===== src/rtl/qround_pipe.sv =====
// qround_pipe: drops NBITS LSBs from a valid/ready stream using truncate,
// round-half-up or round-half-even rounding. Overflow saturates, the output
// is optionally compacted to DIN-NBITS bits, and a 2-entry skid buffer keeps
// din_ready registered so there is no combinational path from dout_ready.
// Optional feature macro: QROUND_SAT_CNT_EN adds a sticky 16-bit count of
// saturated output beats with a synchronous clear input.
module qround_pipe #(
    parameter int DIN    = 16,
    parameter int NBITS  = 4,
    parameter int SIGNED = 1,
    parameter int MODE   = 0,
    parameter int SHIFT  = 0,
    localparam int OW    = (SHIFT != 0) ? (DIN - NBITS) : DIN
) (
    input  logic          clk,
    input  logic          rst,
    input  logic          din_valid,
    output logic          din_ready,
    input  logic [DIN-1:0] din_data,
    output logic          dout_valid,
    input  logic          dout_ready,
    output logic [OW-1:0] dout_data,
    output logic          dout_sat
`ifdef QROUND_SAT_CNT_EN
    ,
    input  logic          sat_cnt_clr,
    output logic [15:0]   sat_cnt
`endif
);

    localparam int KW = DIN - NBITS;
    localparam logic [KW-1:0] SMAX = {KW{1'b1}} >> 1;

    typedef enum logic [1:0] {
        EMPTY = 2'd0,
        ONE   = 2'd1,
        FULL  = 2'd2
    } skid_state_t;

    logic [KW-1:0] k;
    logic          g;
    logic          s;
    logic          inc;
    logic [KW:0]   r_wide;
    logic          ovf;
    logic [KW-1:0] sat_val;
    logic [KW-1:0] r_fin;
    logic [OW-1:0] round_data;

    skid_state_t   state_q;
    skid_state_t   state_d;
    logic          din_ready_q;
    logic          dout_valid_q;
    logic [OW-1:0] out_data_q;
    logic          out_sat_q;
    logic [OW-1:0] skid_data_q;
    logic          skid_sat_q;
    logic          in_fire;
    logic          out_fire;
    logic          load_out;
    logic          load_skid;
    logic          out_from_skid;

    // Split the sample into kept part K, guard bit G and sticky bit S.
    if (NBITS == 0) begin : g_nodrop
        assign k = din_data;
        assign g = 1'b0;
        assign s = 1'b0;
    end else if (NBITS == 1) begin : g_drop1
        assign k = din_data[DIN-1:1];
        assign g = din_data[0];
        assign s = 1'b0;
    end else begin : g_dropn
        assign k = din_data[DIN-1:NBITS];
        assign g = din_data[NBITS-1];
        assign s = |din_data[NBITS-2:0];
    end

    // Round K one bit wider than itself, then clamp to the K range on overflow.
    always_comb begin
        inc     = 1'b0;
        r_wide  = '0;
        ovf     = 1'b0;
        sat_val = '1;
        case (MODE)
            0:       inc = 1'b0;
            1:       inc = g;
            default: inc = g & (s | k[0]);
        endcase
        if (SIGNED != 0) begin
            r_wide  = {k[KW-1], k} + {{KW{1'b0}}, inc};
            ovf     = r_wide[KW] ^ r_wide[KW-1];
            sat_val = SMAX;
        end else begin
            r_wide  = {1'b0, k} + {{KW{1'b0}}, inc};
            ovf     = r_wide[KW];
            sat_val = '1;
        end
        r_fin = ovf ? sat_val : r_wide[KW-1:0];
    end

    if (SHIFT != 0) begin : g_shift
        assign round_data = r_fin;
    end else begin : g_noshift
        logic [DIN-1:0] full;

        // Re-insert zero LSBs so the output keeps the input's scaling.
        always_comb begin
            full              = '0;
            full[DIN-1:NBITS] = r_fin;
        end

        assign round_data = full;
    end

    assign in_fire  = din_valid & din_ready_q;
    assign out_fire = dout_valid_q & dout_ready;

    // Skid next-state and register load selects; ready/valid follow the next state.
    always_comb begin
        state_d       = state_q;
        load_out      = 1'b0;
        load_skid     = 1'b0;
        out_from_skid = 1'b0;
        case (state_q)
            EMPTY: begin
                if (in_fire) begin
                    load_out = 1'b1;
                    state_d  = ONE;
                end
            end
            ONE: begin
                if (in_fire && out_fire) begin
                    load_out = 1'b1;
                end else if (in_fire) begin
                    load_skid = 1'b1;
                    state_d   = FULL;
                end else if (out_fire) begin
                    state_d = EMPTY;
                end
            end
            FULL: begin
                if (out_fire) begin
                    out_from_skid = 1'b1;
                    state_d       = ONE;
                end
            end
            default: state_d = EMPTY;
        endcase
    end

    // State, handshake flags and the two data registers, all cleared by reset.
    always_ff @(posedge clk) begin
        if (!rst) begin
            state_q      <= EMPTY;
            din_ready_q  <= 1'b1;
            dout_valid_q <= 1'b0;
            out_data_q   <= '0;
            out_sat_q    <= 1'b0;
            skid_data_q  <= '0;
            skid_sat_q   <= 1'b0;
        end else begin
            state_q      <= state_d;
            din_ready_q  <= (state_d != FULL);
            dout_valid_q <= (state_d != EMPTY);
            if (load_out) begin
                out_data_q <= round_data;
                out_sat_q  <= ovf;
            end else if (out_from_skid) begin
                out_data_q <= skid_data_q;
                out_sat_q  <= skid_sat_q;
            end
            if (load_skid) begin
                skid_data_q <= round_data;
                skid_sat_q  <= ovf;
            end
        end
    end

    assign din_ready  = din_ready_q;
    assign dout_valid = dout_valid_q;
    assign dout_data  = out_data_q;
    assign dout_sat   = out_sat_q;

`ifdef QROUND_SAT_CNT_EN
    logic [15:0] sat_cnt_q;

    // Sticky count of saturated beats taken downstream; clear beats increment.
    always_ff @(posedge clk) begin
        if (!rst) begin
            sat_cnt_q <= '0;
        end else if (sat_cnt_clr) begin
            sat_cnt_q <= '0;
        end else if (out_fire && out_sat_q && (sat_cnt_q != 16'hFFFF)) begin
            sat_cnt_q <= sat_cnt_q + 16'd1;
        end
    end

    assign sat_cnt = sat_cnt_q;
`endif

endmodule


===== config.mk =====
export PLATFORM = asap7
export DESIGN_NAME = qround_pipe
export DESIGN_NICKNAME = d
export VERILOG_FILES = /design/src/rtl/qround_pipe.sv
export SDC_FILE = /design/constraint.sdc
export NUM_CORES = 1
export LEC_CHECK = 0
export ABC_AREA = 0
export BUFFER_PORTS_ARGS = -buffer_cell BUFx2_ASAP7_75t_R
export CORE_MARGIN = 1.2
export CORE_UTILIZATION = 51
export CORNER = BC
export CTS_CLUSTER_SIZE = 30
export DETAILED_ROUTE_END_ITERATION = 7
export PLACE_DENSITY = 0.81
export SYNTH_ARGS = -nofsm -noshare
export SYNTH_HDL_FRONTEND = slang
export SYNTH_SLANG_ARGS = --single-unit

===== constraint.sdc =====
# times in ps, capacitances in fF
create_clock -name clk -period 250 [get_ports clk]
set_input_delay 50 -clock clk [delete_from_list [all_inputs] [get_ports clk]]
set_output_delay 50 -clock clk [all_outputs]
set_load 2 [all_outputs]

# After elaboration in Yosys (flattened, before gate mapping)
# Cells that the tools add are included.
totals:
  inputBits: 20
  ff_bits: 28
  output_inout_bits: 19
  wordCells: 29
classes:
  n_reduce_logical: 4
  n_eq_ne: 3
  n_mux: 15
  bitwise_logic: 2
op_table:
  columns: ["cell", "n"]
  rows:
  - ["2-to-1 mux 16 bit", 2]
  - ["2-to-1 mux 2 bit", 5]
  - ["2-to-1 mux 1 bit", 6]
  - ["one-hot mux 2 bit (3 select lines)", 1]
  - ["nonzero test 2 bit", 2]
  - ["AND 1 bit", 2]
  - ["== test 2 x 1 -> 1 bit, second input constant", 1]
  - ["== test 2 bit, second input constant", 1]
  - ["logical NOT 2 bit", 1]
  - ["!= test 2 bit, second input constant", 1]
  - ["one-hot mux 1 bit (2 select lines)", 1]
  - ["logical AND 1 bit", 1]

# Logic depth before layout (Yosys ltp)
# Gate-level depths: netlist of the first run.
logic_depth:
  word_depth: 6
  depth_mapped: 6
  ltp_nobuf: 4

# Least setup slack after synthesis of the first run
# Ideal clock, no wire load.
synth_path:
  kind: "reg2reg"
  start: "register state_q[0]"
  end: "register out_data_q[10], in the netlist dout_data[10]"
  period_less_slack_ps: 153.9
  t_arrival_ps: 138.9
  setup_time_ps: 15.1
  slack_ps: 96.1
  n_path_buf: 1
  t_required_ps: 234.9
  path_stages_with_launch: 6
  cell_sequence: "DFFHQNx1 > INVx2 > OR4x1 > BUFx6f > AOI221x1 > OA21x2"
synth_between:
  elab_chain_len: 3
  word_cells_on_any_way: 7
  cone_classes: "eq/ne: 2; mux: 3; reduce/logical: 2"
synth_lines:
  columns: ["element", "line_no", "text"]
  rows:
  - ["from (decl)", "50", "skid_state_t state_q;"]
  - ["from (signal assigned)", "163", "state_q <= state_d;"]
  - ["== test 2 x 1 -> 1 bit, or another cell as far along", "125", "case (state_q)"]
  - ["one-hot mux 1 bit (2 select lines) / 2-to-1 mux 1 bit (equally long branches)", "125", null]
  - ["2-to-1 mux 16 bit / nonzero test 2 bit (equally long branches)", null, null]
  - ["to (signal assigned)", "167", "out_data_q <= round_data;"]
  - ["to (signal assigned)", "170", "out_data_q <= skid_data_q;"]
  - ["to (decl)", "54", "logic [OW-1:0] out_data_q;"]
# Parallel ways exist; a longest one is shown, timed or not.
# A chain may end at the register's enable or synchronous reset.

# Final worst setup path of the first run
layout_path:
  start: "register dout_valid_q, in the netlist dout_valid"
  end: "output port dout_valid"
layout_rtl:
  columns: ["element", "line_no", "text"]
  rows:
  - ["from (decl)", "53", "logic dout_valid_q;"]
  - ["from (signal assigned)", "165", "dout_valid_q <= (state_d != EMPTY);"]
  - ["to (decl)", "20", "output logic dout_valid,"]
# No word-level cell between the ends.

==> results of run 1 <==
## state kept, by name, summed over array words and instances, names as in the netlist
name         flops
dout_valid       1
dout_data       12
state_q          2
din_ready        1
skid_data_q     12
## per-layer routing
metal / vias up / share of wire [%] / routed length, um / global-route usage [%]
M7: - / 0 / 0 / 0
M6: 0 / 0 / 0 / 0
M5: 0 / 5.5 / 23 / 2.96
M4: 21 / 10 / 43 / 1.97
M3: 104 / 51 / 213 / 13.9
M2: 853 / 33 / 139 / 12.6
M1: 633 / - / - / -
## layout make-up
class	count	area, sq um	area share, %
clock buffer	4	0.335	1.39
inverter	29	1.37	5.68
multi-input combinational	90	10.5	43.5
sequential	28	8.16	33.8
tap	46	1.34	5.56
tie	5	0.219	0.906
timing repair buffer	30	2.20	9.12
## stage by stage
stage               hold slack (ps)  std cells  utilization (%)  total power, mW  setup WS (ps)
finish                         28.9        232             59.5            0.386           63.6
global route                   27.2        232             59.5            0.396           59.2
CTS                            29.5        232             59.5            0.385           64.5
detailed placement             54.3        228             58.7            0.313           47.1
global placement               53.9        228             58.7            0.311           49.0
floorplan                      52.7        172                -            0.306           96.1
## worst paths after layout
check	startpoint	cells past startpoint	to	slack, ps
max	dout_valid$_SDFF_PN0_	2	dout_valid	64
min	din_data[10]	2	skid_data_q[10]$_SDFFE_PN0P_	29
max reg2reg	dout_valid$_SDFF_PN0_	4	dout_data[14]$_SDFFE_PN0P_	75
min reg2reg	dout_data[4]$_SDFFE_PN0P_	2	dout_data[4]$_SDFFE_PN0P_	56
## layout by cell type (no fill, tap or decap)
cell / synthesis / routed
BUFx4f: 0 / 1
NAND2x2: 1 / 1
OA21x2: 16 / 16
INVx1: 24 / 24
AOI221x1: 12 / 12
OA211x2: 14 / 14
DFFHQNx1: 28 / 28
AO21x2: 1 / 1
TIELOx1: 1 / 5
INVx4: 1 / 1
AOI21x1: 1 / 1
AND4x1: 1 / 1
AO21x1: 14 / 14
INVx2: 4 / 4
AND3x1: 12 / 12
AND2x2: 3 / 3
NAND2x1: 1 / 1
AND3x4: 1 / 1
AND5x1: 12 / 12
BUFx2: 12 / 32
BUFx3: 2 / 1
OR4x1: 1 / 1
## cells by family after synthesis
group	after synthesis	share of synthesized area, %
AND/OR/NAND/NOR	32	15.1
buffers and inverters	49	15.9
other	1	0.197
AO/OA/AOI/OAI	58	32.2
flip-flops	28	36.7
## worst max-delay path, stage by stage, from the launching register on
cell and delay (ps):
DFFHQNx1 51, INVx2 24, BUFx2 22
## power by group through the flow
stage	Combinational, mW	Clock (mW)	Sequential [mW]
after floorplan	0.0992	0	0.207
after global placement	0.104	0	0.207
after detailed placement	0.106	0	0.207
after CTS	0.106	0.0787	0.201
after global routing	0.111	0.0835	0.202
final	0.106	0.0791	0.201
==> results.md, run 1 <==
- The total negative setup slack is 0 ps.
- The number of endpoints with negative hold slack in the final report was 0.
- The total standard cell area after synthesis is 22.2 sq um.
- Ranked by instance count, the synthesized netlist is headed by DFFHQNx1, INVx1, OA21x2, AO21x1, OA211x2.
- The cell count after synthesis came out at 168.
- From synthesis to final layout, the design area changed by 8.52%.
- Of all nets on the critical path, the largest fanout is 15.
- For the worst-skew pair, the clock arrives at the later sink with an insertion delay of 38 ps.
- The clock sink count is 28.
- The most repeated cell in the gate-level netlist after synthesis is DFFHQNx1.
- The category of the worst setup path launch point is a flop.
- The final critical path takes up 74.5% of the cycle.
- The die covers 81.1 sq um.
- The post-synthesis sequential element count is 28.
- The data arrival at the endpoint of the critical path is 136 ps.
- The detailed router placed 1611 vias in this run.
- The horizontal extent of the die is 9.00 um.
- The congestion estimate from routability-driven global placement came to 0.474.
- The number of antenna diodes is 0.
- The final HPWL from detailed placement is 289 um.
- The clock period could shrink to 186 ps.
- Net switching is 31.3% of the power.
- Across the VDD grid, the largest voltage drop is 5.23 mV.
- Setup repair after global routing left no endpoint under its margin.
- Clock-pin slew was measured on the worst setup and hold paths at 36 ps.
- After synthesis, the largest area contributor takes up 36.7% of total cell area.
- The dominant synthesized flop cell is DFFHQNx1.
- The placeable core region is 40.6 sq um.
- By area the synthesized netlist is led by DFFHQNx1, AOI221x1, OA211x2.
- After detailed routing, the number of vias per cell comes to 6.94.
- In this run the clock root is driven by a BUFx2.
- The buffer depth of the longest clock path is 2.
- The cell taking the most area after synthesis is DFFHQNx1.
- The number of buffers inserted by post-CTS setup repair is 0.
- The number of violations reported at the end of detailed-routing iteration 0 is 24.
- At the pin with the least slew margin, the transition time is 90.8 ps.
- The share of the Yosys chip area taken by registers is 36.7%.
- After clock tree synthesis, the flow added hold-fix buffers numbering 0.
- The count of input and output buffers is 29.
- Power spread over the standard cell area amounts to 16000 mW/mm^2.
- The number of slew-limit violations in the final report is 0.
- Counting the fill cells in the layout gives 226.
- The clock share of power is 20.5%.
- The first detailed-routing pass ran for 2 iterations.
- The global-route congestion overflow total is 0.
- For this run, asynchronously set or reset flops after synthesis account for 0%.
- The CTS tree is built.
- Derived from the worst setup path, the maximum achievable clock frequency is 5370 MHz.
- The worst pin sits at a relative slew slack of 71.6%.
- The number of core rows is 23.
- Measured along the y axis, the die boundary spans 9.00 um.
- The worst hold path belongs to the class input pin to flop.
- The run finished with clean final reports.
- CTS built an H-tree with a depth of 1.
- The proportion of layout cells with a drive suffix above 1 is 40.3%.
- The routed wire length is 420 um.
- The post-layout net count is 207.
- The critical path required time is 200 ps.
- After routing the design area is 24.1 sq um.
- For this configuration, the core starts out at a cell density of 54.8%.
- Buffers inserted during clock tree synthesis total 3.
- The maximum number of pins on one net before global-route repair is 40.
- The number of different library cells in the post-synthesis netlist is 23.
- The share of total power dissipated in combinational logic is 27.5%.
- The critical path in this run is classified as flop to output port.
- For this run, design rule violations remaining after detail routing come to 0.
- The placed instances occupy a cell area of 23.8 sq um.
- Max-cap violations in this run came to 0.
- The static leakage is 13.7 nW.
- The global-route wire length before repair is 677 um.
- Setup violations remaining at the end of the flow were counted as 0.
- The worst clock skew on the final layout is 2.31 ps.
- The final antenna-violating net count is 0.
- The internal power summed over all cells is 0.265 mW.
- STA classifies the critical path endpoint as an output port.
- The global router's overall resource usage is 6.47%.
- The net switching power of the design is 0.121 mW.
- Dividing the synthesized area by the synthesized cell count gives 0.132 sq um.
- The number of global-route vias before repair came to 1534.
- For this run, the number of Yosys warnings is 1.
- Once the clock tree was built, the resizer swapped 0 gates to a different size.
- For this design the top-level I/O count stands at 39.
- In this run, flip-flops and latches consume 52.0% of the power.
- After detailed routing, the average wire length per cell comes to 1.81 um.
(Power assumes the default switching activity.)
==> inputs of run 2 (changes only) <==
ABC_AREA = 1   (was 0)
PLACE_DENSITY = 0.8   (was 0.81)
clock period = 190 ps   (was 250 ps; I/O delays follow)
==> run 2 against run 1 <==
Utilization rose by 2.3 points. Clock skew grew 1.3 ps. Wire length decreased by 20%. Sequential share of layout area is 3.6 points lower. Flip-flop and latch count did not move. Synthesized cell count up 14%. Largest cell class unchanged. Largest power group unchanged.
==> results.md, run 2 <==
- The count of instances resized after the clock tree is built is 0 (unchanged).
- The number of iterations in the first detailed-routing pass is 2 (unchanged).
- The final HPWL from detailed placement came to 265 um (-8.3%).
- The worst hold path depth is 3 (+1).
- Setup repair after global routing left no endpoint under its margin.
- The total standard cell area after synthesis is 23.6 sq um (+6.2%).
- The instance area at placement is 26.7 sq um (+12%).
- Leaving out fill and tap cells, the most frequent cells in the layout are INVx1, BUFx2, AOI21x1, DFFHQNx1, NOR2x1.
- The TritonCTS buffer count was 3 (unchanged).
- The internal power summed over all cells is 0.351 mW (+32%).
- Sorting the synthesized cells by area gives the leading types as DFFHQNx1, AOI21x1, NOR3x1.
- The number of standard cells after synthesis is 192 (+14%).
- The count of maximum capacitance violations came to 0 (unchanged).
- The synthesized area per cell is 0.123 sq um (-7.1%).
- The clock share of power is 18.5% (-2.0 points).
- By instance count, the cell type seen most on the critical path is AOI21x1.
- The average wire per cell in the routed design is 1.25 um (-31%).
- Walking the worst path, the cells encountered are INVx1 -> NAND2x1 -> NOR2x1 -> AOI21x1 -> BUFx6f -> NAND2x2 -> AOI21x1.
- The final critical path takes up 91.0% of the cycle.
- The total via count after detailed routing is 1442 (-10%).
- The post-route worst setup slack was 17.0 ps (-46.6 ps).
- Of all cell types, the one taking the most synthesized area is DFFHQNx1.
- In the synthesized netlist, the cells that appear most often are INVx1, AOI21x1, DFFHQNx1, NOR2x1.
- The number of core rows is 24 (+4.3%).
- The number of global-route vias before repair is 1411 (-8.0%).
- The setup slack at placement was 23.7 ps (-23.3 ps).
- The run finished with clean final reports.
- The number of synthesis warnings is 1 (unchanged).
- The most repeated cell in the gate-level netlist after synthesis is INVx1.
- The number of buffers inserted for hold repair after clock tree synthesis came to 0 (unchanged).
- The post-synthesis sequential element count is 28 (unchanged).
- On the critical path, the stage with the largest delay is an instance of DFFHQNx1.
- The worst clock skew on the final layout is 3.64 ps (+1.33 ps).
- The horizontal extent of the die is 9.21 um (+2.2%).
- The routed length on M2 came to 121 um (-13%).
- The number of levels in the clock H-tree is 1 (unchanged).
- The peak supply drop is 5.25 mV (+0.25%).
- The die extent in y came to 9.21 um (+2.2%).
- The smallest clock period supported by the final layout is computed as 173 ps.
- In this run the critical register-to-register path is captured at dout_data[13]$_SDFFE_PN0P_.
- The number of cells in the design after placement is 265 (+16%).
- The global router's overall resource usage is 5.12% (-1.4 points).
- The ratio of total power to cell area is 20300 mW/mm^2 (+27%).
- The proportion of register bits with asynchronous set or reset after synthesis is 0% (unchanged).
- The number of slew-limit violations in the final report is 0 (unchanged).
- The static leakage is 15.2 nW (+11%).
- The number of antenna diodes is 0 (unchanged).
- The global-route wire length before repair is 574 um (-15%).
- In this run the worst hold path is classified as input pin to flop.
- The data arrival at the endpoint of the critical path was 201 ps (+64 ps).
- The path type of the worst setup path is flop to flop.
- The dominant synthesized flop cell is DFFHQNx1.
- The global-route congestion overflow total is 0 (unchanged).
- The slack of the worst reg-to-reg path was 17 ps (-58 ps).
- The effective utilization at floorplan is 54.0% (-0.83 points).
- The last weighted congestion value of the routability-driven placer is 0.479 (+1.1%).
- The worst relative slew slack is 76.1% (+4.5 points).
- The critical path required time was 218 ps (+18 ps).
- The net switching power of the design is 0.198 mW (+64%).
- The routed via count divided by cell count is 5.36 (-23%).
- The wire length on M3 is 163 um (-23%).
- The count of input and output buffers is 29 (unchanged).
- Relative to the synthesized area, the layout overhead comes to 14.5%.
- The sequential share of power is 48.3% (-3.7 points).
- The number of violations reported at the end of detailed-routing iteration 0 is 11 (-54%).
- The clock sink count is 28 (unchanged).
- The placeable core region is 43.7 sq um (+7.8%).
- The buffer depth of the longest clock path came to 2 (unchanged).
- In this run the most used layer during global routing was M3.
- The clock latency on the worst-skew pair is 38 ps (about the same).
- The clock transition at the registers of the reported paths was 35 ps (-2 ps).
- The proportion of netlist area held by the largest area contributor is 34.6% (-2.1 points).
- The total negative setup slack is 0 ps (unchanged).
- The number of endpoints with negative hold slack in the final report is 0 (unchanged).
- The number of buffers inserted by post-CTS setup repair was 0 (unchanged).
- The number of failing setup endpoints in the final timing report is 0 (unchanged).
- The reg-to-reg critical path startpoint is state_q[1]$_SDFF_PN0_.
- The M2 global-route usage is 9.57% (-3.1 points).
- The number of primary I/O pins was 39 (unchanged).
- The depth of the worst register-to-register path is 7 (+3).
- The post-layout total power was 0.549 mW (+42%).
- TritonCTS built the clock tree.
- The M4 global-route usage was 1.61% (-0.36 points).
- The most common cell after layout, fill and taps aside is INVx1.
- The worst hold slack is 13.2 ps (-15.7 ps).
- The overall die area is 84.7 sq um (+4.5%).
- The final antenna-violating net count came to 0 (unchanged).
- The upper clock frequency limit is 5780 MHz.
- The maximum number of pins on one net before global-route repair is 16 (-60%).
- The post-layout net count is 242 (+17%).
- STA classifies the critical path startpoint as a flop.
- The number of different library cells in the post-synthesis netlist was 19 (-17%).
- The relative contribution of combinational cells to total power is 33.2% (+5.7 points).
- The count of unresolved DRC violations after routing was 0 (unchanged).
- The fraction of the core area covered by cells at the end of the flow was 61.8% (+2.3 points).
- The highest cell delay on the worst timing path is 55 ps (+5 ps).
- The maximum fanout encountered on the critical timing path came to 12 (-3).
- The path with the worst hold slack has its endpoint at skid_data_q[15]$_SDFFE_PN0P_.
- The proportion of layout cells with a drive suffix above 1 is 25.8% (-15 points).
- The count of placed standard cells in the final layout, fillers left out is 269 (+16%).
- The M4 layer wire length in the routed design is 25 um (-42%).
- The proportion of total power due to net switching is 36.1% (+4.8 points).
- The routed wire length is 335 um (-20%).
- The global-route M3 utilization came to 10.9% (-3.0 points).
- The part of the Yosys area used for sequential elements is 34.6% (-2.1 points).
- The kind of end point of the critical path is a flop.
- The transition time at the pin with the least slew margin was 76.5 ps (-14.3 ps).
- The tree is rooted in a BUFx2.
- The multi-input logic area was 12.1 sq um (+15%).
- The count of fill cells added during filler insertion is 259 (+15%).
- The hold path startpoint is din_data[15].
- The area of all placed cells without fillers is 27.0 sq um (+12%).
- The storage element area was 8.16 sq um (unchanged).
run 2: cell families (layout without fill, tap and decap cells):
kind of cell           count (synthesis)  in the layout  share of synthesized area (%)
AOI/OAI and AO/OA                     42             42                           20.6
DFF                                   28             28                           34.6
other                                  1              5                          0.185
and+or+nand+nor                       62             62                           30.5
buffers and inverters                 59             84                           14.1
run 2: how the worst max path moves through the flow:
stage / slack [ps] / cells after the start / end / start
final: 17 / 7 / dout_data[13]$_SDFFE_PN0P_ / state_q[1]$_SDFF_PN0_
after global routing: 11 / 7 / dout_data[5]$_SDFFE_PN0P_ / state_q[1]$_SDFF_PN0_
after CTS: 20 / 7 / dout_data[13]$_SDFFE_PN0P_ / state_q[1]$_SDFF_PN0_
after detailed placement: 24 / 7 / dout_data[13]$_SDFFE_PN0P_ / state_q[1]$_SDFF_PN0_
after global placement: 24 / 7 / dout_data[13]$_SDFFE_PN0P_ / state_q[1]$_SDFF_PN0_
after floorplan: 25 / 7 / dout_data[10]$_SDFFE_PN0P_ / state_q[1]$_SDFF_PN0_
run 2: final cells by class:
class	count	share of cell area, %
repair buffers	36	10.5
clock buffers	4	1.24
flip-flops and latches	28	30.2
tie cells	5	0.809
well taps	48	5.18
inverters	44	7.44
multi-input cells	104	44.6
run 2: power groups by stage:
stage                     clock, mW  sequential (mW)  combinational [mW]
final                         0.102            0.265               0.182
after global placement            0            0.274               0.183
after detailed placement          0            0.274               0.184
after floorplan                   0            0.274               0.157
after CTS                     0.103            0.265               0.184
after global routing          0.107            0.267               0.193
run 2: routing by layer:
layer	share of wire (%)	up-vias
M5	7.2	0
M3	49	60
M1	-	634
M7	0	-
M6	0	0
M2	36	726
M4	7.5	22
run 2: critical path, delay by kind of cell, from the launching register on:
family	cells	cell delay, ps
flops	1	55
buf+inv	2	43
simple gates	3	37
compound gates	2	20
==> inputs of run 3 (changes only) <==
CORE_UTILIZATION = 55   (was 51)
PLACE_DENSITY = 0.85   (was 0.8)
==> run 3 against run 2 <==
Count of clock-buffer cells in the layout fell by 1. Clock power shrank 7%. Worst setup slack better by 0.46 ps. Non-clock buffer count down 1. Combinational power is essentially flat. Sequential power is essentially flat. Wire length fell by 3.9%. Clock skew is 0.067 ps higher. Register-to-register slack about the same. Utilization rose by 5.1 points.
==> results.md, run 3 (synthesized netlist as in run 2, its figures left out) <==
- The count of instances resized after the clock tree is built is 0 (unchanged).
- The critical path required time is 218 ps (about the same).
- The final critical-path share of the clock period is 90.8% (-0.24 points).
- The TritonCTS buffer count came to 3 (unchanged).
- Traced cell by cell, the critical path runs through INVx1 -> NAND2x1 -> NOR2x1 -> AOI21x1 -> BUFx6f -> NAND2x2 -> AOI21x1.
- The CTS tree is built.
- The endpoint of the most critical register-to-register path is dout_data[11]$_SDFFE_PN0P_.
- The global-route congestion overflow total is 0 (unchanged).
- The instance area at placement came to 26.6 sq um (-0.33%).
- The number of endpoints with negative hold slack in the final report is 0 (unchanged).
- The tree is rooted in a BUFx2.
- The upper clock frequency limit is 5800 MHz (+0.27%).
- The ratio of total power to cell area is 20200 mW/mm^2 (-0.78%).
- The final HPWL from detailed placement came to 257 um (-3.2%).
- The instance count on the critical path came to 7 (unchanged).
- The average wire per cell in the routed design came to 1.21 um (-2.8%).
- The number of violations reported at the end of detailed-routing iteration 0 is 40 (+29).
- The clock latency on the worst-skew pair is 38 ps (about the same).
- The overall die area came to 80.2 sq um (-5.4%).
- The number of global-route vias before repair was 1439 (+2.0%).
- The top cell types in the final layout, fill and taps aside, are INVx1, BUFx2, AOI21x1, DFFHQNx1, NOR2x1.
- The transition time at the pin with the least slew margin is 76.7 ps (+0.197 ps).
- The number of slew-limit violations in the final report is 0 (unchanged).
- The post-layout total power is 0.542 mW (-1.3%).
- The number of failing setup endpoints in the final timing report is 0 (unchanged).
- The count of maximum capacitance violations was 0 (unchanged).
- The proportion of layout cells with a drive suffix above 1 is 25.5% (-0.34 points).
- The number of buffer and inverter stages on the critical path is 2 (unchanged).
- The number of core rows is 23 (-4.2%).
- The static leakage is 15.1 nW (-0.37%).
- The clock sink count came to 28 (unchanged).
- The post-route worst setup slack is 17.5 ps (+0.461 ps).
- The total negative setup slack is 0 ps (unchanged).
- The number of buffers inserted by post-CTS setup repair came to 0 (unchanged).
- The depth of the worst register-to-register path is 7 (unchanged).
- The cell that appears most often on the critical path is AOI21x1.
- The final critical delay including setup and external delays is 173 ps (-0.461 ps).
- The total via count after detailed routing is 1438 (-0.28%).
- The library cell used most frequently in the layout, excluding fill and tap cells, is INVx1.
- The slack of the worst reg-to-reg path is 17 ps (about the same).
- The slowest cell on the critical path is DFFHQNx1.
- The count of input and output buffers is 29 (unchanged).
- Setup repair after global routing left no endpoint under its margin.
- The last weighted congestion value of the routability-driven placer is 0.477 (-0.42%).
- The post-layout net count came to 241 (-0.41%).
- The die extent in y is 8.95 um (-2.7%).
- The number of levels in the clock H-tree was 1 (unchanged).
- The worst hold path depth is 3 (unchanged).
- The peak supply drop was 6.74 mV (+28%).
- The global router's overall resource usage is 5.44% (+0.32 points).
- The data arrival at the endpoint of the critical path is 201 ps (about the same).
- The synthesis-to-finish area growth is 13.9%.
- The final antenna-violating net count is 0 (unchanged).
- The critical path's top delay family is flip-flops.
- The path type of the worst setup path is flop to flop.
- The count of unresolved DRC violations after routing came to 0 (unchanged).
- The setup slack at placement is 22.5 ps (-1.23 ps).
- The number of iterations in the first detailed-routing pass is 2 (unchanged).
- The category of the worst setup path launch point is a flop.
- The number of buffers inserted for hold repair after clock tree synthesis was 0 (unchanged).
- The worst relative slew slack is 76.0% (about the same).
- The maximum fanout encountered on the critical timing path is 12 (unchanged).
- The area of all placed cells without fillers is 26.9 sq um (-0.49%).
- The effective utilization at floorplan came to 58.7% (+4.7 points).
- The routed wire length is 322 um (-3.9%).
- The maximum number of pins on one net before global-route repair was 25 (+9).
- The routed via count divided by cell count is 5.41 (+0.85%).
- The clock transition at the registers of the reported paths was 36 ps (about the same).
- The worst hold path begins at din_data[5].
- The horizontal extent of the die is 8.95 um (-2.7%).
- For hold timing, the worst endpoint is skid_data_q[5]$_SDFFE_PN0P_.
- The min-delay analysis places its worst path in the category input pin to flop.
- The flow ran to the end, and the final reports show no timing, DRC or antenna violations.
- The kind of end point of the critical path is a flop.
- The buffer depth of the longest clock path came to 2 (unchanged).
- The number of antenna diodes is 0 (unchanged).
- The placeable core region is 40.2 sq um (-8.0%).
- The global-route wire length before repair is 571 um (-0.52%).
- The number of primary I/O pins came to 39 (unchanged).
- The highest cell delay on the worst timing path is 55 ps (about the same).
- The worst clock skew on the final layout is 3.71 ps (+0.0669 ps).
- The reg-to-reg critical path startpoint is state_q[1]$_SDFF_PN0_.
==> run 3: tightest hold or removal path, delay by kind of cell <==
kind,cells,cell delay (ps)
AO/OA/AOI/OAI,1,8
buffers and inverters,2,19
==> run 3: cell type report <==
class / count / area [sq um]
flip-flops and latches: 28 / 8.16
repair buffers: 35 / 2.81
inverters: 44 / 2.01
clock buffers: 3 / 0.219
clock inverters: 1 / 0.0729
tie cells: 5 / 0.219
multi-input cells: 104 / 12.1
fillers: 235 / 13.3
well taps: 46 / 1.34
==> run 3: how the worst max path moves through the flow <==
| stage | slack [ps] | start | end |
|---|---|---|---|
| after global placement | 24 | state_q[1]$_SDFF_PN0_ | dout_data[12]$_SDFFE_PN0P_ |
| after floorplan | 25 | state_q[1]$_SDFF_PN0_ | dout_data[10]$_SDFFE_PN0P_ |
| after detailed placement | 22 | state_q[1]$_SDFF_PN0_ | dout_data[11]$_SDFFE_PN0P_ |
| final | 17 | state_q[1]$_SDFF_PN0_ | dout_data[11]$_SDFFE_PN0P_ |
| after global routing | 11 | state_q[1]$_SDFF_PN0_ | dout_data[11]$_SDFFE_PN0P_ |
| after CTS | 19 | state_q[1]$_SDFF_PN0_ | dout_data[11]$_SDFFE_PN0P_ |
==> run 3: power by group <==
group	internal [mW]	switching (mW)	total, mW
sequential	0.256	0.00955	0.265
clock	0.0251	0.0694	0.0945
combinational	0.0611	0.122	0.183
==> run 3: layer usage <==
layer  share of wire, %  global-route usage (%)  wire (um)
M5                  5.6                    2.50         18
M7                    0                       0          0
M6                    0                       0          0
M4                  9.6                    2.09         31
M3                   46                    10.8        148
M2                   38                    11.2        123
==> run 3: through the flow <==
stage          hold slack [ps]  utilization [%]  instances
6_report                  12.2             66.9        266
5_1_grt                   10.9             66.9        266
4_1_cts                   12.5             66.9        266
3_5_place_dp              46.4             66.2        262
3_3_place_gp              45.9             66.2        262
2_1_floorplan             43.7                -        196
